`src/rtl/hazard_ctrl.sv`:
```
// Pipeline sequencing controller: load-use bubbles, EX redirect flushes,
// data-memory handshake with whole-pipe freeze, perf counters and timeout fault.
module hazard_ctrl #(
  parameter int unsigned TIMEOUT = 255,
  parameter int unsigned CNT_W   = 32
) (
  input  logic             clk,
  input  logic             rst,
  input  logic [4:0]       ID_rs1,
  input  logic [4:0]       ID_rs2,
  input  logic [2:0]       ID_ValidReg,
  input  logic             ID_MemWrite,
  input  logic [4:0]       EX_rd,
  input  logic [2:0]       EX_ValidReg,
  input  logic             EX_MemRead,
  input  logic             EX_redirect,
  input  logic             MEM_MemRead,
  input  logic             MEM_MemWrite,
  input  logic             dmem_ready,
  output logic             dmem_req,
  output logic             pc_sel,
  output logic             stall_IF,
  output logic             stall_ID,
  output logic             stall_EX,
  output logic             stall_MEM,
  output logic             flush_ID,
  output logic             flush_EX,
  output logic             flush_WB,
  output logic             mem_fault,
  output logic [CNT_W-1:0] stall_count,
  output logic [CNT_W-1:0] flush_count
);

  typedef enum logic [1:0] {RUN, MEM_WAIT, FAULT} state_t;

  localparam logic [15:0] TIMEOUT_W = 16'(TIMEOUT);

  state_t      state, state_next;
  logic [15:0] wait_cnt, wait_cnt_next;
  logic        mem_busy, lu, freeze, redirect_go, lu_go;

  // rd-valid of the ID instruction and rs-used bits of EX play no part here.
  logic unused_bits;
  assign unused_bits = &{1'b0, ID_ValidReg[0], EX_ValidReg[2:1]};

  assign mem_busy = MEM_MemRead | MEM_MemWrite;

  // A store depending only through rs2 picks the value up by WB->MEM forwarding.
  assign lu = EX_MemRead && EX_ValidReg[0] && (EX_rd != 5'd0) &&
              ((ID_ValidReg[1] && (ID_rs1 == EX_rd)) ||
               (ID_ValidReg[2] && (ID_rs2 == EX_rd) && !ID_MemWrite));

  assign freeze = (state == FAULT) ||
                  (!dmem_ready && ((state == RUN && mem_busy) || state == MEM_WAIT));

  assign redirect_go = !freeze && EX_redirect;
  assign lu_go       = !freeze && !EX_redirect && lu;

  // NOTE: sequential state uses non-blocking assignments so every flop samples
  // pre-edge values regardless of block ordering.
  always_ff @(posedge clk) begin
    if (rst) begin
      state    <= RUN;
      wait_cnt <= '0;
    end else begin
      state    <= state_next;
      wait_cnt <= wait_cnt_next;
    end
  end

  // NOTE: every variable assigned in a combinational block gets a default first,
  // otherwise paths that skip the assignment infer latches.
  always_comb begin
    state_next    = state;
    wait_cnt_next = wait_cnt;
    case (state)
      RUN: begin
        if (mem_busy && !dmem_ready) begin
          state_next    = MEM_WAIT;
          wait_cnt_next = 16'd1;
        end
      end
      MEM_WAIT: begin
        if (dmem_ready) begin
          state_next    = RUN;
          wait_cnt_next = '0;
        end else if (wait_cnt >= TIMEOUT_W) begin
          state_next = FAULT;
        end else begin
          wait_cnt_next = wait_cnt + 16'd1;
        end
      end
      default: state_next = state;
    endcase
  end

  // The request pulses only from RUN; a release cycle in MEM_WAIT belongs to the
  // instruction just served, so the next MEM occupant is requested a cycle later.
  always_comb begin
    dmem_req  = 1'b0;
    pc_sel    = 1'b0;
    stall_IF  = 1'b0;
    stall_ID  = 1'b0;
    stall_EX  = 1'b0;
    stall_MEM = 1'b0;
    flush_ID  = 1'b0;
    flush_EX  = 1'b0;
    flush_WB  = 1'b0;
    if (!rst) begin
      dmem_req  = (state == RUN) && mem_busy;
      pc_sel    = redirect_go;
      stall_IF  = freeze || lu_go;
      stall_ID  = freeze || lu_go;
      stall_EX  = freeze;
      stall_MEM = freeze;
      flush_ID  = redirect_go;
      flush_EX  = redirect_go || lu_go;
      flush_WB  = freeze;
    end
  end

  always_ff @(posedge clk) begin
    if (rst) begin
      stall_count <= '0;
      flush_count <= '0;
      mem_fault   <= 1'b0;
    end else begin
      if (stall_IF) stall_count <= stall_count + CNT_W'(1);
      if (pc_sel)   flush_count <= flush_count + CNT_W'(1);
      if (state_next == FAULT) mem_fault <= 1'b1;
    end
  end

endmodule

```
`config.mk`:
```
export PLATFORM = ihp-sg13g2
export DESIGN_NAME = hazard_ctrl
export DESIGN_NICKNAME = d
export VERILOG_FILES = /design/src/rtl/hazard_ctrl.sv
export SDC_FILE = /design/constraint.sdc
export NUM_CORES = 1
export LEC_CHECK = 0
export ABC_AREA = 1
export BUFFER_PORTS_ARGS = -buffer_cell sg13g2_buf_2
export CAP_MARGIN = 20
export CORE_MARGIN = 22
export CORE_UTILIZATION = 54
export CTS_CLUSTER_SIZE = 8
export DETAILED_ROUTE_END_ITERATION = 6
export MAX_ROUTING_LAYER = Metal4
export PLACE_DENSITY = 0.91
export SLEW_MARGIN = 30
export SYNTH_ARGS = -nofsm -noshare
export SYNTH_HDL_FRONTEND = slang
export SYNTH_SLANG_ARGS = --single-unit
```
`constraint.sdc`:
```
create_clock -name clk -period 2.4 [get_ports clk]
set_input_delay 0.24 -clock clk [delete_from_list [all_inputs] [get_ports clk]]
set_output_delay 0.24 -clock clk [all_outputs]
set_load 0.05 [all_outputs]
```
# Word-level counts from Yosys, hierarchy flattened
# Index checks and enable logic that the tools add are counted.
[word_totals]
register_bits = 83
inputBits = 29
wordCells = 55
[classes]
n_addsub = 3
magnitude_cmp = 1
eq_ne = 7
mux = 13
bitwise_logic = 1
reduce_logical = 25
[ops]
columns = ["operator", "count"]
rows = [
  ["adder 32 x 1 -> 32 bit, second input constant", 2],
  ["2-to-1 mux 16 bit", 3],
  ["one-hot mux 16 bit (2 select lines)", 1],
  ["adder 16 x 1 -> 16 bit, second input constant", 1],
  [">= comparator 16 x 8 -> 1 bit, second input constant", 1],
  ["logical AND 1 bit", 12],
  ["equality test 5 bit", 2],
  ["2-to-1 mux 2 bit", 3],
  ["logical OR 1 bit", 5],
  ["2-to-1 mux 1 bit", 5],
  ["nonzero test 5 bit", 1],
  ["equality test 2 bit, second input constant", 2],
  ["logical NOT 1 bit", 4],
  ["one-hot mux 2 bit (2 select lines)", 1],
  ["inequality test 3 bit, second input constant", 1],
  ["AND reduction 3 bit", 1],
  ["equality test 2 x 1 -> 1 bit, second input constant", 1],
  ["logical NOT 2 bit", 1],
  ["inequality test 2 x 1 -> 1 bit, second input constant", 1],
  ["nonzero test 2 bit", 1],
  ["OR 1 bit", 1],
]

# Longest topological paths before layout
[logic_depth]
depth_word = 10
mapped_depth = 22
depth_no_buf = 22

# Least setup slack after synthesis
# OpenSTA, ideal clock, no wires.
[synth_timing]
path_type = "reg2reg"
start = "reg flush_count[5]"
end = "reg flush_count[31]"
setup_time_ns = 0.120
arrival_ns = 2.233
path_slack_ns = 0.048
path_stages_with_launch = 16
period_less_slack_ns = 2.352
cell_sequence = "dfrbpq_1 > inv_1 > nor3_1 > nand3b_1 > nor3_2 > nand4_1 > nor3_2 > nand4_1 > nor3_2 > nand4_1 > nor3_2 > nand3_1 > nor3_2 > nand2_2 > nand2b_2 > nor2b_2"
[synth_between]
elab_chain_len = 1
[synth_rtl]
columns = ["element", "line_no", "source"]
rows = [
  ["from (decl)", "31", "output logic [CNT_W-1:0] flush_count"],
  ["from (signal assigned)", "129", "if (pc_sel) flush_count <= flush_count + CNT_W'(1);"],
  ["adder 32 x 1 -> 32 bit", "129", ""],
]
# No other way between the ends.
# A chain may end at the register's enable or synchronous reset.

# Final worst setup path
# Same ends and word-level chain as after synthesis.

==> results.sh <==
export IMPL_first_iter_violations=173
export IMPL_cellPowerDensity_nw_per_um2=300
export IMPL_dr_total_vias=3802
export IMPL_clk_path_buf_depth=2
export IMPL_fin_crit_sh=0.985
export IMPL_clock_skew_final_ns=0.00560
export IMPL_rsz0062_at_grt="yes"
export IMPL_r2r_start="flush_count[5]$_SDFFE_PP0P_"
export IMPL_rrSetupSlack_ns=0.04
export IMPL_start_kind="register"
export IMPL_cts_tree="built"
export IMPL_synth_area_per_cell_um2=15.0
export IMPL_start_util=0.562
export IMPL_io_pins=103
export IMPL_cts_made_buffers=17
export IMPL_synth_seq_cells=83
export IMPL_grt_pass1_wl_mm=23.0
export IMPL_relSlewSlack=0.874
export IMPL_whs_ns=0.228
export IMPL_drive_gt1_frac=0.198
export IMPL_ys_top_cells_by_area="dfrbpq_1 54%, nor2_1 9.3%, nor3_1 8.9%"
export IMPL_synth_top_cell_by_area="dfrbpq_1"
export IMPL_hold_buffers=0
export IMPL_port_buffers=99
export IMPL_numClockSinks=83
export IMPL_yosysSeqAreaShare=0.545
export IMPL_cp_arrival_ns=2.59
export IMPL_ant_nets=0
export IMPL_final_setup_viol_count=0
export IMPL_h_tree_depth=4
export IMPL_violations="fanout limit"
export IMPL_overflow=0
export IMPL_dr_pass1_iters=4
export IMPL_drv_fanout=1
export IMPL_fillers=638
export IMPL_dieArea_um2=26100
export IMPL_drcViolationCount=0
export IMPL_metal2_length_mm=8.24
export IMPL_cap_violations=0
export IMPL_antenna_cells=0
export IMPL_postLayoutCellArea_um2=9640
export IMPL_report_final_slew_viol_count=0
export IMPL_leakagePower_nw=273
export IMPL_place_congestion=0.755
export IMPL_synth_common_cells="96 x nor2_1, 83 x dfrbpq_1, 73 x nor3_1"
export IMPL_postPlaceCellArea_um2=9010
export IMPL_wire_per_inst_um=20.7
export IMPL_crit_family="simple AND/OR/NAND/NOR gates"
export IMPL_path_cells="inv_1 -> nor3_1 -> nand3b_1 -> nor3_2 -> nand4_1 -> nor3_2 -> nand4_1 -> nor3_2 -> nand4_1 -> nor3_2 -> nand3_1 -> nor3_2 -> nand3_1 -> nand2_1 -> nor2b_2"
export IMPL_metal3_length_mm=6.35
export IMPL_synth_most_common_cell="nor2_1"
export IMPL_fmax_ghz=0.423
export IMPL_period_needed_ns=2.36
export IMPL_grt_util_all_layers=0.107
export IMPL_die_width_um=162
export IMPL_antenna_found_initial=0
export IMPL_tightest_slew_ns=0.316
export IMPL_routed_wl_mm=15.2
export IMPL_hold_violations=0
export IMPL_worstHoldStart="dmem_ready"
export IMPL_synth_area_um2=7460
export IMPL_cp_end_kind="register"
export IMPL_utilization=0.726
export IMPL_status="finished with violations"
export IMPL_hold_end="wait_cnt[0]$_SDFFE_PP0P_"
export IMPL_clock_latency_ns=0.34
export IMPL_crit_path_start="flush_count[5]$_SDFFE_PP0P_"
export IMPL_yosys_warnings=1
export IMPL_n_tap_cell=0
export IMPL_slowest_stage="dfrbpq_1"
export IMPL_num_rows=30
export IMPL_min_path_cells=4
export IMPL_viasPerCell=5.20
export IMPL_cpPeakStageDelay_ns=0.21
export IMPL_clkTransAtPathRegs_ns=0.04
export IMPL_crit_type="register to register"
export IMPL_metal4WireLength_um=563
export IMPL_grt_pass1_vias=3607
export IMPL_min_path_type="input port to register"
export IMPL_path_buf_inv=1
export IMPL_synth_main_ff_cell="dfrbpq_1"
export IMPL_reg2regPathDepth=15
export IMPL_die_h_um=162
export IMPL_dpl_hpwl_mm=12.2
export IMPL_grt_max_degree=17
export IMPL_synthCells=497
export IMPL_synth_cell_type_count=26
export IMPL_cp_common_cell="nor3_2"
export IMPL_root_buffer="buf_4"
export IMPL_syn_to_final_growth_pct=29.3
export IMPL_layout_nets=749
export IMPL_yosys_area_top_type_share=0.545
export IMPL_peakVddDrop_v=0.00481
export IMPL_cp_max_fo=4
export IMPL_core_um2=13300
export IMPL_r2r_end="flush_count[31]$_SDFFE_PP0P_"
export IMPL_cp_required_ns=2.62
[repair_timing]
item | CTS | global route
resized for setup | 1 | 12
pin swaps | 0 | 9
gates cloned | 0 | 0
setup buffers | 0 | 15
endpoints found under the setup margin | 1 | 10
[tightest hold or removal path: stages]
cell and delay [ns]:
buf_2 0.08, nor2_1 0.06, nor3_1 0.05, a21oi_1 0.08
[kinds of logic after synthesis]
family | count (synthesis) | share of synthesized area
buf+inv | 89 | 0.0700
xor+xnor | 6 | 0.0117
flops | 83 | 0.545
simple gates | 295 | 0.344
other cells | 1 | 0.000973
compound gates | 23 | 0.0280
[flip-flops by register name, summed over array words and instances (netlist names)]
signal / flops
wait_cnt: 16
mem_fault: 1
state: 2
stall_count: 32
flush_count: 32
[where the power goes]
part	total, mW	switching, mW	internal (mW)
clock network	0.881	0.362	0.519
logic	0.130	0.0912	0.0387
registers	1.88	0.00532	1.88
total	2.90	0.459	2.44
[worst max path at each step]
stage | slack [ns] | endpoint | cells past startpoint
after floorplan | 0.05 | flush_count[31]$_SDFFE_PP0P_ | 15
after global placement | 0.02 | stall_count[27]$_SDFFE_PP0P_ | 23
after detailed placement | -0.08 | stall_count[27]$_SDFFE_PP0P_ | 22
after CTS | 0.05 | stall_count[27]$_SDFFE_PP0P_ | 20
after global routing | -0.16 | flush_count[31]$_SDFFE_PP0P_ | 16
final | 0.04 | flush_count[31]$_SDFFE_PP0P_ | 15
[layer usage]
layer	track usage	vias up	part of all wire
Metal1	-	2047	-
Metal5	-	-	0
Metal2	0.205	1645	0.54
Metal4	0.00316	0	0.037
Metal3	0.113	110	0.42
[through the flow]
stage               TNS [ns]  power [mW]  setup slack (ns)  instances
detailed placement    -0.168        2.03           -0.0846        686
floorplan                  0        1.99            0.0478        579
global route          -0.592        2.98            -0.161        731
global placement           0        2.02            0.0228        686
finish                     0        2.90            0.0365        731
CTS                        0        2.91            0.0460        716
[placed cells by master (no fill, tap or decap), types with 12 or more instances in the layout]
cell / n
a21oi_1: 12
nand2_1: 43
dfrbpq_1: 81
tiehi: 83
nand3_1: 19
buf_8: 16
nor2b_1: 13
buf_1: 38
nand4_1: 12
nor2_1: 94
nor3_2: 13
nor3_1: 68
buf_2: 99
inv_1: 84
[layout make-up]
class                      instances  area (µm²)  share of cell area
sequential                        83        4070               0.422
multi-input combinational        324        2920               0.303
timing repair buffer             137        1170               0.122
tie                               83         602              0.0625
inverter                          74         415              0.0431
clock buffer                      17         392              0.0406
clock inverter                    13        70.8             0.00734
No activity file was read; power rests on OpenSTA's default activity.
